[src/rtl/regfile_param_if.sv]
// Register file access bundle: one write port, NUM_RD read ports and the
// decoded write strobe. master = requester, slave = register file.
interface regfile_param_if #(
    parameter int WIDTH  = 32,
    parameter int ADDR_W = 4,
    parameter int NUM_RD = 2
);
    localparam int DEPTH = 2 ** ADDR_W;

    logic                       we;
    logic [ADDR_W-1:0]          waddr;
    logic [WIDTH-1:0]           wdata;
    logic [NUM_RD-1:0]          re;
    logic [NUM_RD*ADDR_W-1:0]   raddr;
    logic [NUM_RD*WIDTH-1:0]    rdata;
    logic [NUM_RD-1:0]          rvalid;
    logic [DEPTH-1:0]           wsel;

    modport master (
        output we, waddr, wdata, re, raddr,
        input  rdata, rvalid, wsel
    );

    modport slave (
        input  we, waddr, wdata, re, raddr,
        output rdata, rvalid, wsel
    );
endinterface

[src/rtl/regfile_param.sv]
// Parametrised register file: tree-decoded write strobe, NUM_RD read ports,
// optional zero register, write bypass, 0/1-cycle read latency.
// Ports: clk, rst_n (async active-low), bus (regfile_param_if.slave).
module regfile_param #(
    parameter int WIDTH    = 32,
    parameter int ADDR_W   = 4,
    parameter int NUM_RD   = 2,
    parameter int ZERO_REG = 1,
    parameter int BYPASS   = 1,
    parameter int RD_LAT   = 0
) (
    input  logic           clk,
    input  logic           rst_n,
    regfile_param_if.slave bus
);
    localparam int DEPTH = 2 ** ADDR_W;
    localparam int ODD   = ADDR_W % 2;
    localparam int NST   = (ADDR_W + 1) / 2;

    if (RD_LAT < 0 || RD_LAT > 1) begin : g_bad_lat
        $error("regfile_param: RD_LAT must be 0 or 1");
    end
    if (NUM_RD < 1 || NUM_RD > 4) begin : g_bad_rd
        $error("regfile_param: NUM_RD must be 1..4");
    end
    if (WIDTH < 1 || ADDR_W < 1) begin : g_bad_dim
        $error("regfile_param: WIDTH and ADDR_W must be >= 1");
    end

    // Decode tree, MSBs first. Root is 1-to-2 for odd ADDR_W, else 2-to-4;
    // every later stage is a 2-to-4 gated by its parent's enable.
    for (genvar s = 0; s < NST; s++) begin : g_st
        localparam int BI  = (s == 0 && ODD == 1) ? 1 : 2;
        localparam int BC  = (ODD == 1) ? 2 * s + 1 : 2 * s + 2;
        localparam int NIN = 1 << (BC - BI);

        logic [NIN-1:0]       w_par;
        logic [(1<<BC)-1:0]   w_en;
        logic [BI-1:0]        w_fld;

        if (s == 0) begin : g_root
            assign w_par = bus.we;
        end else begin : g_node
            assign w_par = g_st[s-1].w_en;
        end

        assign w_fld = bus.waddr[ADDR_W-BC +: BI];

        for (genvar j = 0; j < NIN; j++) begin : g_par
            for (genvar k = 0; k < (1 << BI); k++) begin : g_out
                assign w_en[j*(1<<BI)+k] = w_par[j] && (w_fld == BI'(k));
            end
        end
    end

    logic [DEPTH-1:0] w_dec;
    logic [DEPTH-1:0] w_wsel;

    assign w_dec    = g_st[NST-1].w_en;
    assign w_wsel   = {w_dec[DEPTH-1:1], w_dec[0] & (ZERO_REG == 0)};
    assign bus.wsel = w_wsel;

    logic [WIDTH-1:0] r_mem [DEPTH];

    always_ff @(posedge clk or negedge rst_n) begin
        if (!rst_n) begin
            for (int i = 0; i < DEPTH; i++) begin
                r_mem[i] <= '0;
            end
        end else begin
            for (int i = 0; i < DEPTH; i++) begin
                if (w_wsel[i]) begin
                    r_mem[i] <= bus.wdata;
                end
            end
        end
    end

    logic [ADDR_W-1:0] w_ra   [NUM_RD];
    logic [WIDTH-1:0]  w_rval [NUM_RD];

    // Zero register overrides bypass, so a write to r0 never leaks out.
    always_comb begin
        for (int p = 0; p < NUM_RD; p++) begin
            w_ra[p]   = bus.raddr[p*ADDR_W +: ADDR_W];
            w_rval[p] = r_mem[w_ra[p]];
            if (BYPASS != 0 && bus.we && bus.waddr == w_ra[p]) begin
                w_rval[p] = bus.wdata;
            end
            if (ZERO_REG != 0 && w_ra[p] == '0) begin
                w_rval[p] = '0;
            end
        end
    end

    if (RD_LAT == 1) begin : g_reg_rd
        logic [NUM_RD*WIDTH-1:0] r_rdata;
        logic [NUM_RD-1:0]       r_rvalid;

        always_ff @(posedge clk or negedge rst_n) begin
            if (!rst_n) begin
                r_rdata  <= '0;
                r_rvalid <= '0;
            end else begin
                r_rvalid <= bus.re;
                for (int p = 0; p < NUM_RD; p++) begin
                    if (bus.re[p]) begin
                        r_rdata[p*WIDTH +: WIDTH] <= w_rval[p];
                    end
                end
            end
        end

        assign bus.rdata  = r_rdata;
        assign bus.rvalid = r_rvalid;
    end else begin : g_comb_rd
        for (genvar p = 0; p < NUM_RD; p++) begin : g_port
            assign bus.rdata[p*WIDTH +: WIDTH] = w_rval[p];
        end
        assign bus.rvalid = bus.re;
    end
endmodule

[src/flat_wrapper.sv]
// flat-port wrapper written by rule: the top's interface ports become plain ports
module regfile_param_flat 
#(
    parameter int WIDTH    = 32,
    parameter int ADDR_W   = 4,
    parameter int NUM_RD   = 2,
    parameter int ZERO_REG = 1,
    parameter int BYPASS   = 1,
    parameter int RD_LAT   = 0
)
  (clk, rst_n, bus_we, bus_waddr, bus_wdata, bus_re, bus_raddr, bus_rdata, bus_rvalid, bus_wsel);
  regfile_param_if #(.WIDTH(WIDTH), .ADDR_W(ADDR_W), .NUM_RD(NUM_RD)) bus_i ();
  input  logic clk;
  input  logic rst_n;
  input wire logic [$bits(bus_i.we)-1:0] bus_we;
  input wire logic [$bits(bus_i.waddr)-1:0] bus_waddr;
  input wire logic [$bits(bus_i.wdata)-1:0] bus_wdata;
  input wire logic [$bits(bus_i.re)-1:0] bus_re;
  input wire logic [$bits(bus_i.raddr)-1:0] bus_raddr;
  output wire logic [$bits(bus_i.rdata)-1:0] bus_rdata;
  output wire logic [$bits(bus_i.rvalid)-1:0] bus_rvalid;
  output wire logic [$bits(bus_i.wsel)-1:0] bus_wsel;
  assign bus_i.we = bus_we;
  assign bus_i.waddr = bus_waddr;
  assign bus_i.wdata = bus_wdata;
  assign bus_i.re = bus_re;
  assign bus_i.raddr = bus_raddr;
  assign bus_rdata = bus_i.rdata;
  assign bus_rvalid = bus_i.rvalid;
  assign bus_wsel = bus_i.wsel;
  regfile_param #(.WIDTH(WIDTH), .ADDR_W(ADDR_W), .NUM_RD(NUM_RD), .ZERO_REG(ZERO_REG), .BYPASS(BYPASS), .RD_LAT(RD_LAT)) u_core (.clk(clk), .rst_n(rst_n), .bus(bus_i));
endmodule
[config.mk]
export PLATFORM = asap7
export DESIGN_NAME = regfile_param_flat
export DESIGN_NICKNAME = d
export VERILOG_FILES = /design/src/rtl/regfile_param_if.sv /design/src/rtl/regfile_param.sv /design/src/flat_wrapper.sv
export SDC_FILE = /design/constraint.sdc
export NUM_CORES = 1
export LEC_CHECK = 0
export ABC_AREA = 0
export BUFFER_PORTS_ARGS = -buffer_cell BUFx2_ASAP7_75t_R
export CAP_MARGIN = 20
export CORE_UTILIZATION = 43
export CORNER = BC
export DETAILED_ROUTE_END_ITERATION = 10
export HOLD_SLACK_MARGIN = 2.0
export PLACE_DENSITY_LB_ADDON = 0.05
export SLEW_MARGIN = 20
export SYNTH_ARGS = -nofsm -noshare
export SYNTH_HDL_FRONTEND = slang
export SYNTH_SLANG_ARGS = --single-unit
[constraint.sdc]
# times in ps, capacitances in fF
create_clock -name clk -period 430 [get_ports clk]
set_input_delay 21.5 -clock clk [delete_from_list [all_inputs] [get_ports clk]]
set_output_delay 21.5 -clock clk [all_outputs]
set_load 1 [all_outputs]
==> results.md, run 1 <==
* LEAKAGE at between 0.2 and 0.25 uW
* CTS buffer count at 29
* Yosys cell types at 30
* Area contributors post-synth: DFFASRHQNx1 (41%), AO21x1 (17%), NOR2x1 (11%)
* Top-count cell post-synth: AO21x1
* Core Region at approximately 1000 um^2
* Psw at approximately 2000 uW
* Die X at 34.1 um
* Largest net degree at the start of global routing at between 100 and 150
* Synth Instances at about 3400
* CTS H-tree depth at 1
* WL/cell at around 3.4 um
* Row cnt at about 120
* Total number of vias at approximately 36000
* CP top delay family: buffers and inverters
* Max Cap Viol at 0
* Post-route setup TNS at 0 ps
* Root Driver: BUFx8
* Placed Cells at 4001
* PnR worst setup slack at between 50 and 60 ps
* Global-route usage over all layers at 0.144
* Reg2reg path depth at 3
* Slew @ Worst Pin at about 250 ps
* Pins Over Slew Limit at 0
* Internal at between 3000 and 4000 uW
* Most common cell on crit path: BUFx6f
* Register area share after synthesis at 0.410
* Flop pwr share at 0.420
* Fin crit period at between 300 and 400 ps
* Hold Vio Cnt, Final at 0
* # diodes at 0
* Final core occ at 0.475
* Detailed Routing Iterations Pass 1 at 5
* Synth Cell Area at 444 um^2
* Area Growth Syn to Fin at 9.19%
* Largest area contributor in the netlist: DFFASRHQNx1
* Logic pwr share at 0.347
* R2r setup slk at roughly 330 ps
* Share of layout cells above drive strength 1 at 0.246
* Vias in the first global route at around 30000
* Dominant register cell in the synthesized netlist: DFFASRHQNx1
* Worst path arrival time at between 300 and 400 ps
* Hold-fix buffers, CTS at roughly 120
* Peak supply drop at around 4.6 mV
* Switching share of total power at 0.339
* Crit path largest cell delay at between 40 and 50 ps
* CP Data Required Time at just over 400 ps
* I/O Buffers at about 130
* Fmax at 2660 MHz
* Die Ht at approximately 34 um
* Post-route ant nets at 0
* Finished Layout Cells at 4169
* Starting density of the core at 0.435
* Worst r2r src: u_core.r_mem[469]$_DFFE_PN0P_
* RSZ-0062 raised after global routing: no
* DP Worst Slack at between 100 and 150 ps
* Yosys warns at 1
* Setup violators final at 0
* Worst Path Max Fanout at 63
* Critical path startpoint category: primary input
* Worst path cell trace: BUFx5, BUFx6f, BUFx6f, AND2x2, AO21x1, AOI22x1, AO32x1, OA21x2, BUFx2
* Slowest cell on crit path: BUFx6f
* Rel. slew slack at 0.217
* Gr ovfl total at 0
* Tcrit/Tclk final at 0.874
* CTS tree: built
* Yosys top cell area share at 0.410
* Vias per cell at around 8.5
* Iteration-0 DRC Markers at approximately 1000
* Worst-Skew Late Latency at approximately 81 ps
* Final HPWL DP at between 8000 and 9000 um
* Ports at 131
* # Post-CTS Setup Buffers at 0
* Clock share of power at 0.233
* DRC Markers at 0
* Worst-path clk slew at roughly 15 ps
* Clock sinks at 480
* Worst setup EP type: output pin
* Async S/R FF share, synth at 1.00
* Setup Skew at 0 ps
* Worst Hold Class: in2async
* Status: finished clean
* Seq cells post-synth at between 400 and 500
* Post-synth top cells: AO21x1 (838), NOR2x1 (548), DFFASRHQNx1 (480)
* Nets at a little under 4000
* Crit path kind: in2out
* Worst Path Buf+Inv at 4
* Max FFs per register at 480
* Power per cell area at 12100 nW/um^2
* Top Registers: u_core.r_mem (480)
* Max clock buf depth at 3
* Mean area per synthesized cell at between 0.1 and 0.15 um^2
* Biggest register: u_core.r_mem
* First-pass GRT wire length at 20200 um
* Total Wirelength at between 10000 and 15000 um
* RR Endpoint: u_core.r_mem[469]$_DFFE_PN0P_
* RD Place Congestion at between 0.5 and 0.6
* Total die area at between 1000 and 1500 um^2
worst reg2reg max path: stages (launching register included):
cell	delay, ps
DFFASRHQNx1	53
NOR2x1	12
AO21x1	15
BUFx2	13
area by class of cell:
type,count,area (um^2)
fill,5279,537
multi-input combinational,2374,228
sequential,480,182
timing repair buffer,325,26.9
tie,481,21.0
clock buffer,38,10.5
tap,296,8.63
inverter,160,7.09
clock inverter,15,1.28
per-stage QoR:
stage	cell area, um^2	hold WS [ps]	power [uW]
2_1_floorplan	465	4.60	4160
3_3_place_gp	465	42.5	4460
3_5_place_dp	465	40.9	4480
4_1_cts	485	2.04	5880
5_1_grt	485	2.13	6050
6_report	485	5.48	5890
cells by family after synthesis:
logic type	count (synthesis)	synth area share
compound gates	1352	0.308
other cells	2	0.000197
simple gates	1014	0.201
flops	480	0.410
buf+inv	497	0.0785
xor+xnor	8	0.00289
cell usage in the layout, fill, tap and decap left out, types with 4 or more instances in the layout:
master / instances
INVx4: 5
AO21x1: 838
BUFx16f: 26
AO32x1: 43
AOI22x1: 127
AND2x2: 289
NOR2x1: 548
NAND2x1: 112
OA21x2: 131
INVx1: 156
DFFASRHQNx1: 480
BUFx3: 58
AND3x1: 4
BUFx2: 236
AO221x1: 64
OA211x2: 130
BUFx8: 11
INVx5: 4
TIEHIx1: 480
BUFx6f: 28
OR3x1: 46
INVx3: 8
OAI21x1: 19
XOR2x2: 8
AND4x2: 5
per-layer routing:
metal | global-route usage | wire, um | up-vias
M1 | - | - | 11992
M2 | 0.352 | 5420 | 20602
M3 | 0.298 | 6990 | 2727
M4 | 0.0364 | 1690 | 214
M5 | 0.0166 | 268 | 6
M6 | 0 | 7 | 0
M7 | 0 | 0 | -
power groups by stage:
stage	sequential, uW	combinational (uW)	clock [uW]
floorplan	2450	1710	0
global placement	2500	1970	0
detailed placement	2500	1980	0
CTS	2470	2030	1380
global route	2500	2130	1430
finish	2470	2050	1370
worst max path at each step:
stage | from | endpoint | cells past startpoint
2_1_floorplan | bus_waddr[0] | bus_rdata[10] | 7
3_3_place_gp | bus_raddr[0] | bus_rdata[10] | 9
3_5_place_dp | bus_raddr[0] | bus_rdata[10] | 9
4_1_cts | bus_raddr[0] | bus_rdata[9] | 9
5_1_grt | bus_raddr[0] | bus_rdata[2] | 9
6_report | bus_raddr[0] | bus_rdata[2] | 9
Power figures use the tool's default switching activity.
==> run 2, diff against run 1 <==
--- a/config.mk
+++ b/config.mk
@@ -10,9 +10,11 @@
 export CAP_MARGIN = 20
 export CORE_UTILIZATION = 43
 export CORNER = BC
+export CTS_CLUSTER_SIZE = 10
 export DETAILED_ROUTE_END_ITERATION = 10
 export HOLD_SLACK_MARGIN = 2.0
 export PLACE_DENSITY_LB_ADDON = 0.05
+export REMOVE_ABC_BUFFERS = 1
 export SLEW_MARGIN = 20
 export SYNTH_ARGS = -nofsm -noshare
 export SYNTH_HDL_FRONTEND = slang
==> run 2 against run 1 <==
Clock power rose by 34%. Critical path depth fell by 1. Total power rose by 7.6%. Die area did not move. First-iteration DRC count fell by 17%. Sequential share of layout area fell by 0.48 points. Worst setup slack improved by 48 ps. Sequential power barely moved.
==> results.md, run 2 (synthesized netlist as in run 1, its figures left out) <==
* Power per cell area at roughly 13000 nW/um^2
* RD Place Congestion at between 0.5 and 0.6
* Clock share of power at 0.289
* Root Driver: BUFx8
* WL/cell at between 3 and 4 um
* # diodes at 0
* Hold-fix buffers, CTS at 130
* Placed Cells at 3996
* Crit path kind: in2out
* Total die area at 1170 um^2
* Switching share of total power at 0.318
* Worst setup EP type: output pin
* Max Cap Viol at 0
* Max FFs per register at between 400 and 500
* Worst path arrival time at between 300 and 400 ps
* Worst Hold Class: in2reg
* Fillers at 5345
* Peak supply drop at 4.79 mV
* Total Wirelength at around 14000 um
* RR Endpoint: u_core.r_mem[458]$_DFFE_PN0P_
* # Post-CTS Setup Buffers at 0
* Internal at approximately 4300 uW
* Worst Setup SP: bus_raddr[0]
* CP Data Required Time at 409 ps
* Die X at 34.1 um
* Die Ht at ~34 um
* Vias per cell at roughly 8.4
* Gr ovfl total at 0
* Iteration-0 DRC Markers at around 860
* Biggest register: u_core.r_mem
* Fin crit period at 328 ps
* Final HPWL DP at around 8000 um
* Post-route ant nets at 0
* Largest net degree at the start of global routing at ~120
* Worst-Skew Late Latency at between 70 and 80 ps
* Logic pwr share at 0.320
* Flop pwr share at 0.391
* Vias in the first global route at 30614
* Top Registers: u_core.r_mem (480)
* CTS tree: built
* Total number of vias at 35276
* Commonest non-fill, non-tap cell in the layout: AO21x1
* DRC Markers at 0
* Reg2reg path depth at 3
* R2r setup slk at roughly 330 ps
* PnR worst setup slack at roughly 100 ps
* Pins Over Slew Limit at 0
* Status: finished clean
* Worst-path clk slew at roughly 9.6 ps
* Detailed Routing Iterations Pass 1 at 4
* Hold Vio Cnt, Final at 0
* CTS buffer count at 53
* Final core occ at 0.481
* DP Worst Slack at roughly 120 ps
* Global-route usage over all layers at 0.141
* Nets at roughly 4000
* Slew @ Worst Pin at 228 ps
* Clock sinks at 480
* Area Growth Syn to Fin at 10.6%
* LEAKAGE at 0.249 uW
* Rel. slew slack at 0.289
* Finished Layout Cells at between 4000 and 5000
* Post-route setup TNS at 0 ps
* CTS H-tree depth at 2
* End point of the critical path: bus_rdata[18]
* Setup violators final at 0
* Worst r2r src: u_core.r_mem[458]$_DFFE_PN0P_
* Setup Skew at 0 ps
* I/O Buffers at roughly 130
* Worst Path Max Fanout at 54
* Register Area at between 150 and 200 um^2
* First-pass GRT wire length at 19800 um
* Share of layout cells above drive strength 1 at 0.249
* Ports at 131
* Row cnt at approximately 120
* Commonest non-fill, non-tap cells in the layout: AO21x1 (838), NOR2x1 (548), DFFASRHQNx1 (480), TIEHIx1 (480), AND2x2 (289)
* Tcrit/Tclk final at 0.762
* RSZ-0062 raised after global routing: no
* Multi-input gate area at 228 um^2
* Core Region at 1020 um^2
* Psw at 2010 uW
* Critical path startpoint category: primary input
* Fmax at 3050 MHz
* Starting density of the core at 0.435
* Max clock buf depth at 3
==> run 2: cell types whose count changed in the layout (fill, tap and decap cells not counted), sizes merged <==
cell and change:
BUF +28, INV -14
==> run 2: metrics by stage <==
step | hold WS (ps) | total power (uW) | cell area [um^2]
after detailed placement | 40.8 | 4450 | 464
after floorplan | 4.60 | 4070 | 437
after global placement | 38.1 | 4430 | 464
after global routing | 6.95 | 6520 | 491
after CTS | 2.88 | 6330 | 491
final | 11.4 | 6340 | 491
==> run 2: worst max-delay path, stage by stage <==
cell     delay (ps)
BUFx5            26
BUFx3            46
AND2x2           41
AO21x1           18
AOI22x1          10
AO32x1           29
OA21x2           19
BUFx2            14
==> run 2: how the worst min path moves through the flow <==
| stage | from | end | slack [ps] | cells after the start |
|---|---|---|---|---|
| after floorplan | rst_n | u_core.r_mem[0]$_DFFE_PN0P_ | 5 | 0 |
| after global placement | rst_n | u_core.r_mem[279]$_DFFE_PN0P_ | 38 | 1 |
| after detailed placement | rst_n | u_core.r_mem[279]$_DFFE_PN0P_ | 41 | 1 |
| after CTS | bus_wdata[11] | u_core.r_mem[107]$_DFFE_PN0P_ | 3 | 4 |
| after global routing | bus_wdata[22] | u_core.r_mem[470]$_DFFE_PN0P_ | 7 | 5 |
| final | bus_wdata[11] | u_core.r_mem[107]$_DFFE_PN0P_ | 11 | 4 |
==> run 2: power groups by stage <==
stage               Sequential [uW]  Combinational (uW)  Clock (uW)
detailed placement             2500                1950           0
global placement               2490                1940           0
floorplan                      2450                1620           0
finish                         2480                2020        1830
global route                   2510                2110        1910
CTS                            2480                2010        1840
==> run 2: routing by layer <==
layer | track usage | part of all wire | vias to the layer above | wire (um)
M7 | 0 | 0 | - | 0
M6 | 0 | 0 | 0 | 0
M5 | 0.0202 | 0.018 | 0 | 254
M4 | 0.0299 | 0.11 | 214 | 1470
M3 | 0.295 | 0.50 | 2485 | 6900
M2 | 0.341 | 0.38 | 20536 | 5280
M1 | - | - | 12041 | -
==> run 2: final cells by class <==
type                       count  area share
multi-input combinational   2374       0.464
sequential                   480       0.370
timing repair buffer         336      0.0565
tie                          481      0.0428
clock buffer                  55      0.0344
tap                          296      0.0176
inverter                     160      0.0144
clock inverter                 1    0.000297
==> run 3, diff against run 2 <==
--- a/config.mk
+++ b/config.mk
@@ -5,7 +5,7 @@
 export SDC_FILE = /design/constraint.sdc
 export NUM_CORES = 1
 export LEC_CHECK = 0
-export ABC_AREA = 0
+export ABC_AREA = 1
 export BUFFER_PORTS_ARGS = -buffer_cell BUFx2_ASAP7_75t_R
 export CAP_MARGIN = 20
 export CORE_UTILIZATION = 43
==> constraint.sdc (replaced) <==
# times in ps, capacitances in fF
create_clock -name clk -period 335 [get_ports clk]
set_input_delay 16.75 -clock clk [delete_from_list [all_inputs] [get_ports clk]]
set_output_delay 16.75 -clock clk [all_outputs]
set_load 1 [all_outputs]
==> run 3 against run 2 <==
Core utilization shrank 0.60 points. Critical path type unchanged. Non-clock buffer count rose by 101. Clock skew is the same. Design area is 14% higher. Worst hold slack worse by 1.9 ps. Largest power group unchanged. Cell count is 14% higher. First-iteration DRC count is 23% lower. Clock power rose by 30%. Sequential cell count unchanged.
==> results.md, run 3 <==
* Status: finished clean
* Area share of fa/ha/maj cells after synthesis at 0
* Fmax at approximately 3600 MHz
* Top Registers: u_core.r_mem (480)
* Max FFs per register at 480
* Root Driver: BUFx8
* Hold Vio Cnt, Final at 0
* Largest area contributor in the netlist: DFFASRHQNx1
* Crit path largest cell delay at between 40 and 50 ps
* Yosys top cell area share at 0.355
* Final HPWL DP at 8910 um
* Worst Setup SP: bus_raddr[0]
* Fin crit period at around 280 ps
* Hold-fix buffers, CTS at 166
* CP top delay family: buffers and inverters
* Pins Over Slew Limit at 0
* Worst-path clk slew at 9 ps
* Worst setup EP type: output pin
* Worst r2r src: u_core.r_mem[146]$_DFFE_PN0P_
* CTS tree: built
* Starting density of the core at 0.433
* Worst-Skew Late Latency at 80 ps
* Wl on M2 at a little under 6000 um
* Most common cell on crit path: AOI21x1
* # Post-CTS Setup Buffers at 0
* Register area share after synthesis at 0.355
* RR Endpoint: u_core.r_mem[146]$_DFFE_PN0P_
* Rel. slew slack at 0.374
* Post-route ant nets at 0
* Finished Layout Cells at 4786
* Slowest cell on crit path: BUFx3
* Total Wirelength at ~15000 um
* Routed M3 length at roughly 7400 um
* CTS buffer count at 53
* Worst Path Buf+Inv at 4
* Hold slack at 9.51 ps
* Commonest non-fill, non-tap cells in the layout: NOR2x1 (995), AOI21x1 (576), DFFASRHQNx1 (480), TIEHIx1 (480), AO21x1 (460)
* Simple-gate portion of the synthesized area at 0.254
* Yosys cell types at 32
* Setup violators final at 0
* Commonest non-fill, non-tap cell in the layout: NOR2x1
* Peak supply drop at between 6 and 7 mV
* Max Cap Viol at 0
* Row cnt at 127
* Total die area at 1330 um^2
* Nets at 4516
* Share of layout cells above drive strength 1 at 0.126
* Mean area per synthesized cell at around 0.13 um^2
* Xor-xnor portion of the synthesized cell area at 0.00322
* Largest family of logic cells by synthesized area: compound AO/OA/AOI/OAI gates
* Slew @ Worst Pin at 200 ps
* LEAKAGE at approximately 0.27 uW
* Worst path cell trace: BUFx6f, INVx8, NOR2x2, BUFx3, AOI21x1, AOI21x1, AOI21x1, AOI21x1, BUFx2
* End point of the critical path: bus_rdata[23]
* Largest net degree at the start of global routing at 84
* Ports at ~130
* Placed Cells at about 4600
* Fillers at between 6000 and 7000
* Tcrit/Tclk final at 0.838
* Clock sinks at 480
* R2r setup slk at between 200 and 250 ps
* Top-count cell post-synth: NOR2x1
* Biggest register: u_core.r_mem
* DRC Markers at 0
* Yosys warns at 1
* CP Depth at 9
* Worst Hold Class: in2reg
* Detailed Routing Iterations Pass 1 at 4
* Vias in the first global route at between 30000 and 40000
* Critical path startpoint category: primary input
* Gr ovfl total at 0
* CTS H-tree depth at 2
* Die X at 36.5 um
* Worst Path Max Fanout at 28
* Final Cell Area at 561 um^2
* Core Region at between 1000 and 1500 um^2
* RD Place Congestion at around 0.56
* Seq cells post-synth at 480
* WL/cell at 3.08 um
* CTS-repair resized insts at 0
* Area Growth Syn to Fin at 9.57%
* Iteration-0 DRC Markers at 661
* RSZ-0062 raised after global routing: no
* Post-route setup TNS at 0 ps
* Total number of vias at approximately 38000
* Final core occ at 0.475
* Global-route usage over all layers at 0.131
* Synth Instances at around 3800
* Max clock buf depth at 3
* First-pass GRT wire length at 21300 um
* Reg2reg path depth at 3
* CP Data Required Time at roughly 320 ps
* Vias per cell at 7.87
* Synth Cell Area at 512 um^2
* Setup Skew at 0 ps
* Area contributors post-synth: DFFASRHQNx1 (36%), NOR2x1 (17%), AOI21x1 (13%)
* Worst path arrival time at roughly 260 ps
* Dominant register cell in the synthesized netlist: DFFASRHQNx1
* Cell Area, Placed at between 500 and 600 um^2
* Die Ht at about 37 um
* Post-synth top cells: NOR2x1 (997), AOI21x1 (576), DFFASRHQNx1 (480)
* DR WL M4 at 1100 um
* Crit path kind: in2out
* # diodes at 0
* I/O Buffers at around 130
* Power per cell area at between 10000 and 15000 nW/um^2
* Async S/R FF share, synth at 1.00
* Post-synthesis compound-gate area fraction at 0.301
==> run 3: cell count changes after synthesis, moves of 46 or more <==
cell     before  now
AO21x1      838  460
OA21x2      131    0
NAND3x1       0   66
OAI21x1      19  384
OR3x1        46    0
OA211x2     130    0
AND2x2      289    1
AOI22x1     127    0
NOR2x1      548  997
AOI21x1       0  576
NAND2x1     112  329
AO221x1      64    0
BUFx2       237  164
==> run 3: power by group <==
part / switching [uW] / leakage (uW) / internal, uW
Combinational: 1410 / 0.195 / 1190
Sequential: 624 / 0.0558 / 2590
Clock: 926 / 0.0172 / 1440
==> run 3: logic make-up (layout without fill, tap and decap cells) <==
logic type | Yosys count | in the layout
flip-flops | 480 | 480
AND/OR/NAND/NOR | 1415 | 1415
buffers and inverters | 502 | 642
AO/OA/AOI/OAI | 1440 | 1440
other | 2 | 481
XOR/XNOR | 10 | 10
==> run 3: worst min-delay path by stage <==
stage,start,to,slack [ps],cells after the start
6_report,bus_wdata[2],u_core.r_mem[98]$_DFFE_PN0P_,10,5
4_1_cts,bus_wdata[2],u_core.r_mem[98]$_DFFE_PN0P_,2,5
3_5_place_dp,rst_n,u_core.r_mem[87]$_DFFE_PN0P_,31,1
3_3_place_gp,rst_n,u_core.r_mem[87]$_DFFE_PN0P_,31,1
2_1_floorplan,rst_n,u_core.r_mem[0]$_DFFE_PN0P_,-0.2,0
5_1_grt,bus_wdata[10],u_core.r_mem[138]$_DFFE_PN0P_,5,5
==> run 3: area by class of cell <==
type                       count  area (um^2)  share of cell area
clock inverter                 1        0.146            0.000260
timing repair buffer         437         38.3              0.0682
multi-input combinational   2865          286               0.511
sequential                   480          182               0.324
inverter                     149         6.94              0.0124
tap                          318         9.27              0.0165
clock buffer                  55         16.9              0.0302
tie                          481         21.0              0.0375
==> run 3: metrics by stage <==
step	worst slack [ps]	power (uW)
2_1_floorplan	-163	5210
6_report	54.2	8180
4_1_cts	71.6	8190
5_1_grt	47.5	8440
3_3_place_gp	71.3	5750
3_5_place_dp	71.8	5750
==> run 3: layer usage <==
metal  track usage  share of wire  vias to the layer above
M1               -              -                    13305
M5          0.0174          0.018                        0
M6               0              0                        0
M3           0.274           0.50                     1936
M7               0              0                        -
M2           0.324           0.40                    22211
M4          0.0204          0.074                      193
==> run 3: tightest hold or removal path, cell delays in order <==
cell	delay (ps)
BUFx2	10
BUFx2	12
BUFx2	16
BUFx2	24
AO21x1	20
